<file path="src/rtl/muldiv_pkg.sv">
// Shared types and constants for the RV32M multiply/divide sequencer.
// Used by muldiv_if, muldiv_datapath and muldiv_sequencer.
package muldiv_pkg;

  localparam int unsigned XLEN = 32;

  typedef enum logic [1:0] {
    StIdle,
    StCalc,
    StDone
  } state_e;

  // Encodings match the M-extension func3 field.
  typedef enum logic [2:0] {
    OpMul    = 3'b000,
    OpMulh   = 3'b001,
    OpMulhsu = 3'b010,
    OpMulhu  = 3'b011,
    OpDiv    = 3'b100,
    OpDivu   = 3'b101,
    OpRem    = 3'b110,
    OpRemu   = 3'b111
  } op_e;

  localparam logic [XLEN-1:0] DIV_ZERO_Q = '1;
  localparam logic [XLEN-1:0] SIGNED_MIN = {1'b1, {(XLEN-1){1'b0}}};

endpackage

</file>
<file path="src/rtl/muldiv_if.sv">
// Request/response bundle between decode/execute and the mul/div sequencer.
// Signal suffixes are written from the sequencer's point of view.
interface muldiv_if #(
  parameter int unsigned WIDTH = 32
);
  logic             start_i;
  logic [2:0]       op_i;
  logic [WIDTH-1:0] rs1_i;
  logic [WIDTH-1:0] rs2_i;
  logic             flush_i;
  logic             busy_o;
  logic             stall_o;
  logic             done_o;
  logic [WIDTH-1:0] result_o;

  modport master (
    output start_i, op_i, rs1_i, rs2_i, flush_i,
    input  busy_o, stall_o, done_o, result_o
  );

  modport slave (
    input  start_i, op_i, rs1_i, rs2_i, flush_i,
    output busy_o, stall_o, done_o, result_o
  );
endinterface

</file>
<file path="src/rtl/muldiv_datapath.sv">
// Shared shift-add multiplier / restoring divider working on operand magnitudes.
// The divider step is compiled only when MULDIV_DIV_EN is defined.
module muldiv_datapath #(
  parameter int unsigned WIDTH = 32
) (
  input  logic             clk,
  input  logic             rst,
  input  logic             load_i,
  input  logic             step_i,
  input  logic             div_i,
  input  logic [WIDTH-1:0] a_i,
  input  logic [WIDTH-1:0] b_i,
  output logic [WIDTH-1:0] hi_nxt_o,
  output logic [WIDTH-1:0] lo_nxt_o
);

  logic [WIDTH-1:0] hi_q, lo_q, b_q;
  logic [WIDTH-1:0] hi_d, lo_d;
  logic [WIDTH:0]   add_sum;

  // hi holds the partial product (or remainder), lo the multiplier (or quotient).
  assign add_sum = {1'b0, hi_q} + ({1'b0, b_q} & {(WIDTH+1){lo_q[0]}});

`ifdef MULDIV_DIV_EN
  logic [WIDTH:0]   shifted;
  logic [WIDTH+1:0] diff;
  logic             ge;
  logic             unused_diff;

  assign shifted     = {hi_q, lo_q[WIDTH-1]};
  assign diff        = {1'b0, shifted} - {2'b00, b_q};
  assign ge          = ~diff[WIDTH+1];
  assign unused_diff = diff[WIDTH];
`else
  logic unused_div;
  assign unused_div = div_i;
`endif

  always_comb begin
    hi_d = add_sum[WIDTH:1];
    lo_d = {add_sum[0], lo_q[WIDTH-1:1]};
`ifdef MULDIV_DIV_EN
    if (div_i) begin
      hi_d = ge ? diff[WIDTH-1:0] : shifted[WIDTH-1:0];
      lo_d = {lo_q[WIDTH-2:0], ge};
    end
`endif
  end

  always_ff @(posedge clk) begin
    if (rst) begin
      hi_q <= '0;
      lo_q <= '0;
      b_q  <= '0;
    end else if (load_i) begin
      hi_q <= '0;
      lo_q <= a_i;
      b_q  <= b_i;
    end else if (step_i) begin
      hi_q <= hi_d;
      lo_q <= lo_d;
    end
  end

  assign hi_nxt_o = hi_d;
  assign lo_nxt_o = lo_d;

endmodule

</file>
<file path="src/rtl/muldiv_sequencer.sv">
// RV32M iterative mul/div controller: FSM, counter, stall and sign handling.
// Divide ops are fully supported only with MULDIV_DIV_EN defined; otherwise they return 0 fast.
module muldiv_sequencer
  import muldiv_pkg::*;
#(
  parameter int unsigned WIDTH = XLEN
) (
  input logic     clk,
  input logic     rst,
  muldiv_if.slave bus
);

  localparam int unsigned   CntW    = $clog2(WIDTH);
  localparam logic [CntW-1:0] CntLast = CntW'(WIDTH - 1);

  state_e           state_q;
  logic [CntW-1:0]  cnt_q;
  op_e              op_q;
  logic             neg_q;
  logic [WIDTH-1:0] result_q;

  op_e              op_in;
  logic             accept;
  logic             sign_a, sign_b, neg_a, neg_b, neg_res;
  logic [WIDTH-1:0] a_mag, b_mag;
  logic             fast;
  logic [WIDTH-1:0] fast_res;
  logic [WIDTH-1:0] hi_nxt, lo_nxt;
  logic [2*WIDTH-1:0] prod, prod_s;
  logic [WIDTH-1:0] calc_res;

  assign op_in  = op_e'(bus.op_i);
  assign accept = (state_q == StIdle) & bus.start_i & ~bus.flush_i;

  always_comb begin
    sign_a = 1'b0;
    sign_b = 1'b0;
    unique case (op_in)
      OpMulh, OpDiv, OpRem: begin
        sign_a = 1'b1;
        sign_b = 1'b1;
      end
      OpMulhsu: sign_a = 1'b1;
      default: ;
    endcase
  end

  assign neg_a   = sign_a & bus.rs1_i[WIDTH-1];
  assign neg_b   = sign_b & bus.rs2_i[WIDTH-1];
  assign a_mag   = neg_a ? -bus.rs1_i : bus.rs1_i;
  assign b_mag   = neg_b ? -bus.rs2_i : bus.rs2_i;
  // Remainder follows the dividend; everything else follows the operand sign product.
  assign neg_res = (op_in == OpRem) ? neg_a : (neg_a ^ neg_b);

`ifdef MULDIV_DIV_EN
  logic div_zero, div_ovf;

  assign div_zero = bus.op_i[2] & (bus.rs2_i == '0);
  assign div_ovf  = ((op_in == OpDiv) | (op_in == OpRem)) &
                    (bus.rs1_i == WIDTH'(SIGNED_MIN)) & (bus.rs2_i == '1);
  assign fast     = div_zero | div_ovf;

  always_comb begin
    if (div_zero) begin
      fast_res = bus.op_i[1] ? bus.rs1_i : WIDTH'(DIV_ZERO_Q);
    end else begin
      fast_res = bus.op_i[1] ? '0 : WIDTH'(SIGNED_MIN);
    end
  end
`else
  assign fast     = bus.op_i[2];
  assign fast_res = '0;
`endif

  muldiv_datapath #(
    .WIDTH(WIDTH)
  ) u_datapath (
    .clk     (clk),
    .rst     (rst),
    .load_i  (accept),
    .step_i  ((state_q == StCalc) & ~bus.flush_i),
    .div_i   (op_q[2]),
    .a_i     (a_mag),
    .b_i     (b_mag),
    .hi_nxt_o(hi_nxt),
    .lo_nxt_o(lo_nxt)
  );

  // Result is formed from the final step's next values so it can be registered into DONE.
  assign prod   = {hi_nxt, lo_nxt};
  assign prod_s = neg_q ? -prod : prod;

  always_comb begin
    calc_res = '0;
    unique case (op_q)
      OpMul:                     calc_res = prod_s[WIDTH-1:0];
      OpMulh, OpMulhsu, OpMulhu: calc_res = prod_s[2*WIDTH-1:WIDTH];
`ifdef MULDIV_DIV_EN
      OpDiv, OpDivu:             calc_res = neg_q ? -lo_nxt : lo_nxt;
      OpRem, OpRemu:             calc_res = neg_q ? -hi_nxt : hi_nxt;
`endif
      default:                   calc_res = '0;
    endcase
  end

  always_ff @(posedge clk) begin
    if (rst) begin
      state_q  <= StIdle;
      cnt_q    <= '0;
      op_q     <= OpMul;
      neg_q    <= 1'b0;
      result_q <= '0;
    end else begin
      unique case (state_q)
        StIdle: begin
          if (accept) begin
            op_q  <= op_in;
            neg_q <= neg_res;
            cnt_q <= '0;
            if (fast) begin
              result_q <= fast_res;
              state_q  <= StDone;
            end else begin
              state_q <= StCalc;
            end
          end
        end
        StCalc: begin
          if (bus.flush_i) begin
            state_q <= StIdle;
          end else begin
            cnt_q <= cnt_q + 1'b1;
            if (cnt_q == CntLast) begin
              result_q <= calc_res;
              state_q  <= StDone;
            end
          end
        end
        StDone:  state_q <= StIdle;
        default: state_q <= StIdle;
      endcase
    end
  end

  assign bus.busy_o   = (state_q != StIdle);
  assign bus.stall_o  = accept | (state_q == StCalc);
  assign bus.done_o   = (state_q == StDone) & ~bus.flush_i;
  assign bus.result_o = result_q;

endmodule

</file>
<file path="src/flat_wrapper.sv">
// flat-port wrapper written by rule: the top's interface ports become plain ports
module muldiv_sequencer_flat import muldiv_pkg::*;
#(
  parameter int unsigned WIDTH = XLEN
)
  (clk, rst, bus_start_i, bus_op_i, bus_rs1_i, bus_rs2_i, bus_flush_i, bus_busy_o, bus_stall_o, bus_done_o, bus_result_o);
  muldiv_if #(.WIDTH(WIDTH)) bus_i ();
  input logic clk;
  input logic rst;
  input wire logic [$bits(bus_i.start_i)-1:0] bus_start_i;
  input wire logic [$bits(bus_i.op_i)-1:0] bus_op_i;
  input wire logic [$bits(bus_i.rs1_i)-1:0] bus_rs1_i;
  input wire logic [$bits(bus_i.rs2_i)-1:0] bus_rs2_i;
  input wire logic [$bits(bus_i.flush_i)-1:0] bus_flush_i;
  output wire logic [$bits(bus_i.busy_o)-1:0] bus_busy_o;
  output wire logic [$bits(bus_i.stall_o)-1:0] bus_stall_o;
  output wire logic [$bits(bus_i.done_o)-1:0] bus_done_o;
  output wire logic [$bits(bus_i.result_o)-1:0] bus_result_o;
  assign bus_i.start_i = bus_start_i;
  assign bus_i.op_i = bus_op_i;
  assign bus_i.rs1_i = bus_rs1_i;
  assign bus_i.rs2_i = bus_rs2_i;
  assign bus_i.flush_i = bus_flush_i;
  assign bus_busy_o = bus_i.busy_o;
  assign bus_stall_o = bus_i.stall_o;
  assign bus_done_o = bus_i.done_o;
  assign bus_result_o = bus_i.result_o;
  muldiv_sequencer #(.WIDTH(WIDTH)) u_core (.clk(clk), .rst(rst), .bus(bus_i));
endmodule
</file>
<file path="config.mk">
export PLATFORM = asap7
export DESIGN_NAME = muldiv_sequencer_flat
export DESIGN_NICKNAME = d
export VERILOG_FILES = /design/src/rtl/muldiv_pkg.sv /design/src/rtl/muldiv_if.sv /design/src/rtl/muldiv_datapath.sv /design/src/rtl/muldiv_sequencer.sv /design/src/flat_wrapper.sv
export SDC_FILE = /design/constraint.sdc
export NUM_CORES = 1
export LEC_CHECK = 0
export BUFFER_PORTS_ARGS = -buffer_cell BUFx2_ASAP7_75t_R
export CAP_MARGIN = 20
export CORE_MARGIN = 1
export CORE_UTILIZATION = 41
export CORNER = WC
export DETAILED_ROUTE_END_ITERATION = 10
export GPL_TIMING_DRIVEN = 0
export PLACE_DENSITY = 0.71
export REMOVE_ABC_BUFFERS = 1
export SYNTH_ARGS = -nofsm -noshare
export SYNTH_HDL_FRONTEND = slang
export SYNTH_SLANG_ARGS = --single-unit
</file>
<file path="constraint.sdc">
# times in ps, capacitances in fF
create_clock -name clk -period 1220 [get_ports clk]
set_input_delay 61 -clock clk [delete_from_list [all_inputs] [get_ports clk]]
set_output_delay 61 -clock clk [all_outputs]
set_load 1 [all_outputs]
</file>
Yosys cells after proc, flatten, opt, wreduce, memory -nomap -nowiden

Index checks and enable logic that the tools add are counted.

Register bits: 139

Add/subtract/negate cells: 5
Equality and inequality tests: 15
Muxes and demuxes: 22
Bitwise gates (word level): 10
Reductions and logical operators: 13

Operators with widths:

| cell                                                             | number |
|---|---|
| 32-bit two-way mux                                               | 8 |
| 32-bit one-hot mux with 2 select lines                           | 2 |
| 64-bit two-way mux                                               | 1 |
| 32-bit negator                                                   | 2 |
| 64-bit negator                                                   | 1 |
| 32-bit by 33-bit adder with 33-bit output                        | 1 |
| 32-bit by 33-bit AND with 33-bit output                          | 1 |
| 5-bit two-way mux                                                | 2 |
| 5-bit one-hot mux with 2 select lines                            | 1 |
| 3-bit by 2-bit == test with 1-bit output (second input constant) | 3 |
| 2-bit two-way mux                                                | 4 |
| 1-bit AND                                                        | 6 |
| 3-bit by 1-bit == test with 1-bit output (second input constant) | 2 |
| 3-bit == test (second input constant)                            | 2 |
| 2-bit != test (second input constant)                            | 3 |
| 2-bit nonzero test                                               | 3 |
| 3-bit OR reduction                                               | 2 |
| 5-bit by 1-bit adder with 5-bit output (second input constant)   | 1 |
| 5-bit == test (second input constant)                            | 1 |
| 5-bit AND reduction                                              | 1 |
| 2-bit one-hot mux with 2 select lines                            | 1 |
| 2-bit AND reduction                                              | 2 |
| 4-bit OR reduction                                               | 1 |
| 3-bit logical NOT                                                | 1 |
| other kinds (11)                                                 | 13 |

Depth between registers and ports, before layout

Gate-level depths: netlist (run 1).

Depth in word-level cells: 8
Gate-level depth with buffers: 21
Gate-level depth less buffers: 15

Modules after synthesis

From an unflattened synthesis (run 1), not the netlist that was laid out.

Cells, all modules: 1,917
Area total of the unflattened synthesis: 220.566 um2

By module, submodules not included:

| module           | times used | cells an instance | area each (um2) | seq. area each (um2) |
|---|---|---|---|---|
| muldiv_datapath  | 1          | 1,090             | 126.788         | 27.994 |
| muldiv_sequencer | 1          | 827               | 93.779          | 12.539 |

Worst setup path before layout (run 1)

Ideal clock, no wire load.

Kind: reg-to-reg
Start: reg u_core.u_datapath.lo_q[0]
End: reg u_core.result_q[26], in the netlist u_core.bus.result_o[26]
Arrival: 1,124.7 ps
Data required time: 1,211.5 ps
Slack: 86.8 ps
Cell stages (with the launch flop): 21
Path buffers: 6
Period minus slack after synthesis: 1,133.2 ps
Path through: DFFHQNx1 > BUFx2 > BUFx2 > BUFx2 > BUFx2 > BUFx2 > NOR2x1 > FAx1 > OA21x2 > OA33x2 > OAI21x1 > XNOR2x2 > AND4x1 > AND5x1 > AND4x1 > AO31x2 > AND3x1 > AOI211x1 > OR3x1 > OA211x2 > BUFx2

Longest elaborated chain between the ends: 8

RTL lines:

| element                                     | line                    | text |
|---|---|---|
| start: declaration                          | muldiv_datapath.sv:17   | `logic [WIDTH-1:0] hi_q, lo_q, b_q;` |
| start signal: assignment                    | muldiv_datapath.sv:57   | `lo_q <= a_i;` |
| start signal: assignment                    | muldiv_datapath.sv:61   | `lo_q <= lo_d;` |
| 32-bit by 33-bit AND with 33-bit output *   | muldiv_datapath.sv:22   | `assign add_sum = {1'b0, hi_q} + ({1'b0, b_q} & {(WIDTH+1){lo_q[0]}});` |
| 32-bit by 33-bit adder with 33-bit output * | muldiv_datapath.sv:22   |  |
| 64-bit negator                              | muldiv_sequencer.sv:91  | `assign prod_s = neg_q ? -prod : prod;` |
| 64-bit two-way mux *                        | muldiv_sequencer.sv:91  |  |
| 32-bit one-hot mux with 2 select lines *    | muldiv_sequencer.sv:95  | `unique case (op_q)` |
| 32-bit two-way mux *                        | muldiv_sequencer.sv:133 | `if (cnt_q == CntLast) begin` |
| 32-bit two-way mux *                        | muldiv_sequencer.sv:129 | `if (bus.flush_i) begin` |
| 32-bit one-hot mux with 2 select lines *    | muldiv_sequencer.sv:114 | `unique case (state_q)` |
| end signal: assignment                      | muldiv_sequencer.sv:121 | `result_q <= fast_res;` |
| end signal: assignment                      | muldiv_sequencer.sv:134 | `result_q <= calc_res;` |
| end: declaration                            | muldiv_sequencer.sv:20  | `logic [WIDTH-1:0] result_q;` |

Every way passes the cells marked *; elsewhere a longest branch is shown, timed or not. The select of a mux whose other input is x is not followed.
A chain may end at the register's enable or synchronous reset.

Final worst setup path (run 1)

Start: reg u_core.u_datapath.lo_q[0]
End: reg u_core.result_q[23], in the netlist u_core.bus.result_o[23]

The elaborated chain is that of the path after synthesis.

==> flow_summary.ini, run 1 <==
[clock_network]
path_clk_slew_ps = 20
numCtsBuffers = 17
cts_sinks = 139
cts_buffer_depth = 2
cts_tree = done
cts.repair.resized = 0
cts_root_buf = BUFx8
clk_latency_ps = 117
h-tree-depth = 4

[sta]
setup_viol = 0
worst_slack_ps = 132
slew_headroom_pct = 4.44
fmax_mhz = 919
skew_ps = 9.87
hold_violations = 0
hold_slack_ps = 3.27
finalCritPeriodShare_pct = 89.1
fin_crit_ps = 1088
tightestPinTransition_ps = 306
rsz0062_at_grt = no
tns_ps = 0
finalMaxSlewViolations = 0

[global_routing]
gr-usage-all-layers_pct = 9.21
grt_max_degree = 45
grt_first_pass_wirelength_microns = 7260
grt_pass1_vias = 14100
grt_overflow = 0

[routing]
via_per_inst = 8.29
drc = 0
wl_per_cell_microns = 2.50
vias = 15600
ant_nets = 0
drt-total-wl_microns = 4700
drt_iter0_markers = 364
dr.pass1.iters = 5

[final_layout]
seqCellArea_sq_um = 40.6
antenna_cells = 0
layout-drive-gt1-share_pct = 44.8
fillers = 2356
syn_to_final_growth_pct = 7.45
nets = 1772
multi_input_area_sq_um = 149
post-route-util_pct = 44.4

[floorplan]
coreArea_sq_um = 503
rows = 83
die_h_microns = 24.5
dieArea_sq_um = 601
die_w_microns = 24.5
initial_core_util_pct = 41.3
io_pins = 106

[synth]
yosysSeqAreaShare_pct = 19.5
synth_cells = 1713
synth_area_sq_um = 208
synth_top_cells_by_area = DFFHQNx1, XNOR2x2, BUFx2
synth_area_per_cell_sq_um = 0.121
synth_ff_type = DFFHQNx1
synth_cell_types = 42
yosysWarningCount = 1
ys_ff_latch = 139
synth.largest_area_cell = DFFHQNx1
async_flop_share_pct = 0
synth_top_cell_area_share_pct = 19.5

[power_and_ir_drop]
powerDensity_nw_per_um2 = 1730
max-vdd-ir-drop_mv = 0.951
p_leak_nw = 3090
total_power_mw = 0.387

[setup_path]
cp-end-kind = register
path_cells = BUFx16f > BUFx12f > BUFx16f > BUFx16f > INVx1 > OA211x2 > OR2x2 > AO21x1 > AO21x1 > XNOR2x2 > AND4x1 > AND5x1 > AO21x1 > XNOR2x2 > OA222x2 > NOR2x1
worstSetupStartpointType = register
cp_data_required_time_ps = 1312
reg2reg_depth = 16
critical-path-max-stage-delay_ps = 117
critPathTopFamily = compound AO/OA/AOI/OAI gates
critPathSlowestCell = DFFHQNx3
cp.arrival_ps = 1179
reg2reg_to = u_core.bus.result_o[23]$_SDFFE_PP0P_
cp_max_fo = 27
crit-reg2reg-launch = u_core.u_datapath.lo_q[0]$_SDFFE_PP0P_
critPathBufInv = 5
crit_type = register to register
rrSetupSlack_ps = 132

[run_status]
outcome = finished clean

[run]
drv_cap = 0

[worst_hold_path]
worstHoldStart = bus_rs1_i[19]
hold_depth = 3
hold_end = u_core.u_datapath.lo_q[19]$_SDFFE_PP0P_
min_path_type = primary input to register

[place]
gp_congestion = 0.589
hpwl_microns = 3650
place_ws_ps = 153
port_buffers = 105
kinds of logic (layout without fill, tap and decap cells):
group                      Yosys count  count (layout)  share of synthesized area [%]
AOI/OAI and AO/OA                  480             480                           28.9
xor gates and xnor gates           198             198                           15.3
adders and majority gates           14              14                          0.918
buffers and inverters              285             285                           8.76
DFF                                139             139                           19.5
and+or+nand+nor                    597             597                           26.7
what timing repair did:
item	CTS	global route
endpoints found under the setup margin	0	0
endpoints found under the hold margin	14	4
setup buffers	0	0
hold buffers	14	1
sequential cells by signal, indices dropped and copies added, names as in the netlist:
signal                  cells
u_core.neg_q                1
u_core.cnt_q                5
u_core.bus.result_o        32
u_core.op_q                 3
u_core.u_datapath.hi_q     32
u_core.u_datapath.lo_q     32
u_core.state_q              2
u_core.u_datapath.b_q      32
per-stage QoR:
stage / std cells / cell area [sq um]
detailed placement: 1828 / 213
finish: 1879 / 224
CTS: 1874 / 223
floorplan: 1522 / 194
global placement: 1793 / 206
global route: 1879 / 224
synthesized netlist by cell type (18+ instances only):
cell,count
DFFHQNx1,139
OA211x2,92
AND4x1,24
AOI21x1,33
AND3x1,78
OAI21x1,22
AOI211x1,22
OA21x2,60
INVx1,94
BUFx2,184
AO21x1,112
NAND2x1,140
XOR2x2,54
AND2x2,103
NOR2x1,73
OR2x2,49
OR3x1,58
XNOR2x2,143
AO32x1,18
AO31x2,24
OAI22x1,32
power by group:
part | internal (mW) | total, mW | switching [mW]
combinational | 0.0492 | 0.0944 | 0.0427
sequential | 0.113 | 0.123 | 0.00936
clock | 0.116 | 0.170 | 0.0531
total | 0.279 | 0.387 | 0.105
routing by layer:
metal,up-vias,wire [microns],track usage [%]
M1,5973,-,-
M2,8644,1820,21.5
M3,847,2270,18.3
M4,113,451,2.56
M5,4,159,2.43
M6,0,0,0
M7,-,0,0
layout by cell type, fill, tap and decap left out, types with 28 or more instances in the layout:
cell and count:
OR2x2 49, OAI22x1 32, OR3x1 58, AO21x1 112
AOI21x1 33, AND2x2 103, BUFx6f 28, DFFHQNx1 137
INVx1 93, NOR2x1 73, XNOR2x2 143, OA211x2 92
BUFx2 121, NAND2x1 140, XOR2x2 54, OA21x2 60
AND3x1 78
final cells by class:
type | count | share of cell area, %
Inverter | 94 | 1.85
Tap cell | 166 | 2.17
Multi-Input combinational cell | 1289 | 66.8
Clock buffer | 25 | 3.63
Clock inverter | 7 | 0.287
Timing Repair Buffer | 159 | 7.12
Sequential cell | 139 | 18.2
worst min-delay path, stage by stage:
cell and delay (ps):
BUFx2 23, XNOR2x2 33, AOI211x1 21
worst max path at each step:
| stage | startpoint | endpoint | cells past startpoint |
|---|---|---|---|
| floorplan | u_core.u_datapath.lo_q[0]$_SDFFE_PP0P_ | u_core.bus.result_o[23]$_SDFFE_PP0P_ | 12 |
| global placement | u_core.u_datapath.lo_q[0]$_SDFFE_PP0P_ | u_core.bus.result_o[23]$_SDFFE_PP0P_ | 12 |
| detailed placement | u_core.u_datapath.lo_q[0]$_SDFFE_PP0P_ | u_core.bus.result_o[23]$_SDFFE_PP0P_ | 16 |
| CTS | u_core.u_datapath.lo_q[0]$_SDFFE_PP0P_ | u_core.bus.result_o[23]$_SDFFE_PP0P_ | 16 |
| global route | u_core.u_datapath.lo_q[0]$_SDFFE_PP0P_ | u_core.bus.result_o[23]$_SDFFE_PP0P_ | 16 |
| finish | u_core.u_datapath.lo_q[0]$_SDFFE_PP0P_ | u_core.bus.result_o[23]$_SDFFE_PP0P_ | 16 |
No activity file was read; power rests on OpenSTA's default activity.
==> run 2: changes to the inputs <==
--- a/config.mk
+++ b/config.mk
@@ -14,6 +14,8 @@
 export GPL_TIMING_DRIVEN = 0
 export PLACE_DENSITY = 0.71
 export REMOVE_ABC_BUFFERS = 1
+export SKIP_CTS_REPAIR_TIMING = 1
+export SLEW_MARGIN = 20
 export SYNTH_ARGS = -nofsm -noshare
 export SYNTH_HDL_FRONTEND = slang
 export SYNTH_SLANG_ARGS = --single-unit
==> constraint.sdc (replaced) <==
# times in ps, capacitances in fF
create_clock -name clk -period 1220 [get_ports clk]
set_input_delay 61 -clock clk [delete_from_list [all_inputs] [get_ports clk]]
set_output_delay 61 -clock clk [all_outputs]
set_load 10 [all_outputs]
==> flow_summary.ini, run 2 (synthesized netlist as in run 1, its figures left out) <==
[final_layout]
layout-drive-gt1-share_pct = 45.2
nets = 1783
antenna_cells = 0
syn_to_final_growth_pct = 7.57
fillers = 2329
layout.cells.most_common = XNOR2x2
fin_area_sq_um = 224
final_cell_mix = XNOR2x2, NAND2x1, DFFHQNx1, BUFx2, AO21x1

[routing]
dr.pass1.iters = 4
wl_m2_microns = 1820
m3_length_microns = 2280
drc = 0
drt-total-wl_microns = 4690
drt_iter0_markers = 405
wl_per_cell_microns = 2.48
vias = 15500
via_per_inst = 8.18
ant_nets = 0
dr_wl_m4_microns = 426

[floorplan]
dieArea_sq_um = 601
initial_core_util_pct = 41.3
die_w_microns = 24.5
rows = 83
io_pins = 106
die_h_microns = 24.5
coreArea_sq_um = 503

[setup_path]
cp.arrival_ps = 1157
cp-end-kind = register
worstSetupStartpointType = register
cp_max_fo = 24
crit_type = register to register
cp_data_required_time_ps = 1306

[global_routing]
grt_overflow = 0
gr-usage-all-layers_pct = 9.18
grt_pass1_vias = 14000
grt_max_degree = 45
grt_first_pass_wirelength_microns = 7220

[clock_network]
cts_root_buf = BUFx8
numCtsBuffers = 17
path_clk_slew_ps = 21
cts_tree = done
cts_sinks = 139
h-tree-depth = 4
cts_buffer_depth = 2
clk_latency_ps = 116

[sta]
rsz0062_at_grt = no
finalCritPeriodShare_pct = 87.8
fin_crit_ps = 1071
finalMaxSlewViolations = 0
hold_violations = 0
fmax_mhz = 934
tightestPinTransition_ps = 208
setup_viol = 0
worst_slack_ps = 149
tns_ps = 0
slew_headroom_pct = 35.0
hold_slack_ps = 1.59
skew_ps = 9.75

[worst_hold_path]
min_path_type = primary input to register

[run_status]
outcome = finished clean

[run]
drv_cap = 0

[power_and_ir_drop]
max-vdd-ir-drop_mv = 1.04
p_leak_nw = 3080
powerDensity_nw_per_um2 = 1690

[place]
hpwl_microns = 3680
place_ws_ps = 174
gp_congestion = 0.589
dpl-instance-area_sq_um = 214
port_buffers = 105
-- run 2: cell count changes in the layout (fill, tap and decap cells not counted), sizes merged --
| cell | change |
|---|---|
| BUF | +10 |
| INV | +1 |
-- run 2: worst max-delay path, cell delays in order (launching register included) --
cell and delay [ps]:
DFFHQNx3 112, BUFx12f 45, BUFx12f 42, BUFx12f 40, BUFx12f 39, INVx1 68
OA211x2 106, OR2x2 45, AO21x1 41, AO21x1 67, XNOR2x2 61, AND4x1 85
AND5x1 88, AO21x1 52, XNOR2x2 61, OA222x2 47, NOR2x1 16
-- run 2: final cells by class --
type                    instances  area [sq um]  share of cell area (%)
flip-flops and latches        139          40.6                    18.1
clock buffers                  24          7.41                    3.31
inverters                      94          4.14                    1.85
clock inverters                 8         0.773                   0.345
well taps                     166          4.84                    2.16
multi-input cells            1289           149                    66.7
repair buffers                170          16.8                    7.49
-- run 2: power by group --
group	internal (mW)	switching (mW)	total, mW
Clock	0.106	0.0529	0.159
Sequential	0.113	0.00900	0.123
Combinational	0.0498	0.0438	0.0962
Total	0.269	0.106	0.378
-- run 2: worst paths after layout --
kind,start,to,slack (ps),cells past startpoint
min,bus_rs1_i[17],u_core.u_datapath.lo_q[17]$_SDFFE_PP0P_,2,3
max reg2reg,u_core.u_datapath.lo_q[0]$_SDFFE_PP0P_,u_core.bus.result_o[23]$_SDFFE_PP0P_,149,16
min reg2reg,u_core.u_datapath.b_q[30]$_SDFFE_PP0P_,u_core.u_datapath.b_q[30]$_SDFFE_PP0P_,92,1
max,u_core.u_datapath.lo_q[0]$_SDFFE_PP0P_,u_core.bus.result_o[23]$_SDFFE_PP0P_,149,16
-- run 2: per-layer routing --
metal  share of wire [%]  global-route usage (%)  vias up
M4                   9.1                    2.31      104
M3                    49                    18.2      811
M2                    39                    21.6     8535
M1                     -                       -     5997
M7                     0                       0        -
M5                   3.2                    2.55        6
M6                     0                       0        0
-- run 2: through the flow --
| step | utilization, % | total power, mW | instances |
|---|---|---|---|
| 2_1_floorplan | - | 0.201 | 1522 |
| 3_3_place_gp | 41.0 | 0.217 | 1793 |
| 3_5_place_dp | 42.6 | 0.220 | 1845 |
| 4_1_cts | 44.2 | 0.377 | 1877 |
| 5_1_grt | 44.5 | 0.386 | 1890 |
| 6_report | 44.5 | 0.378 | 1890 |
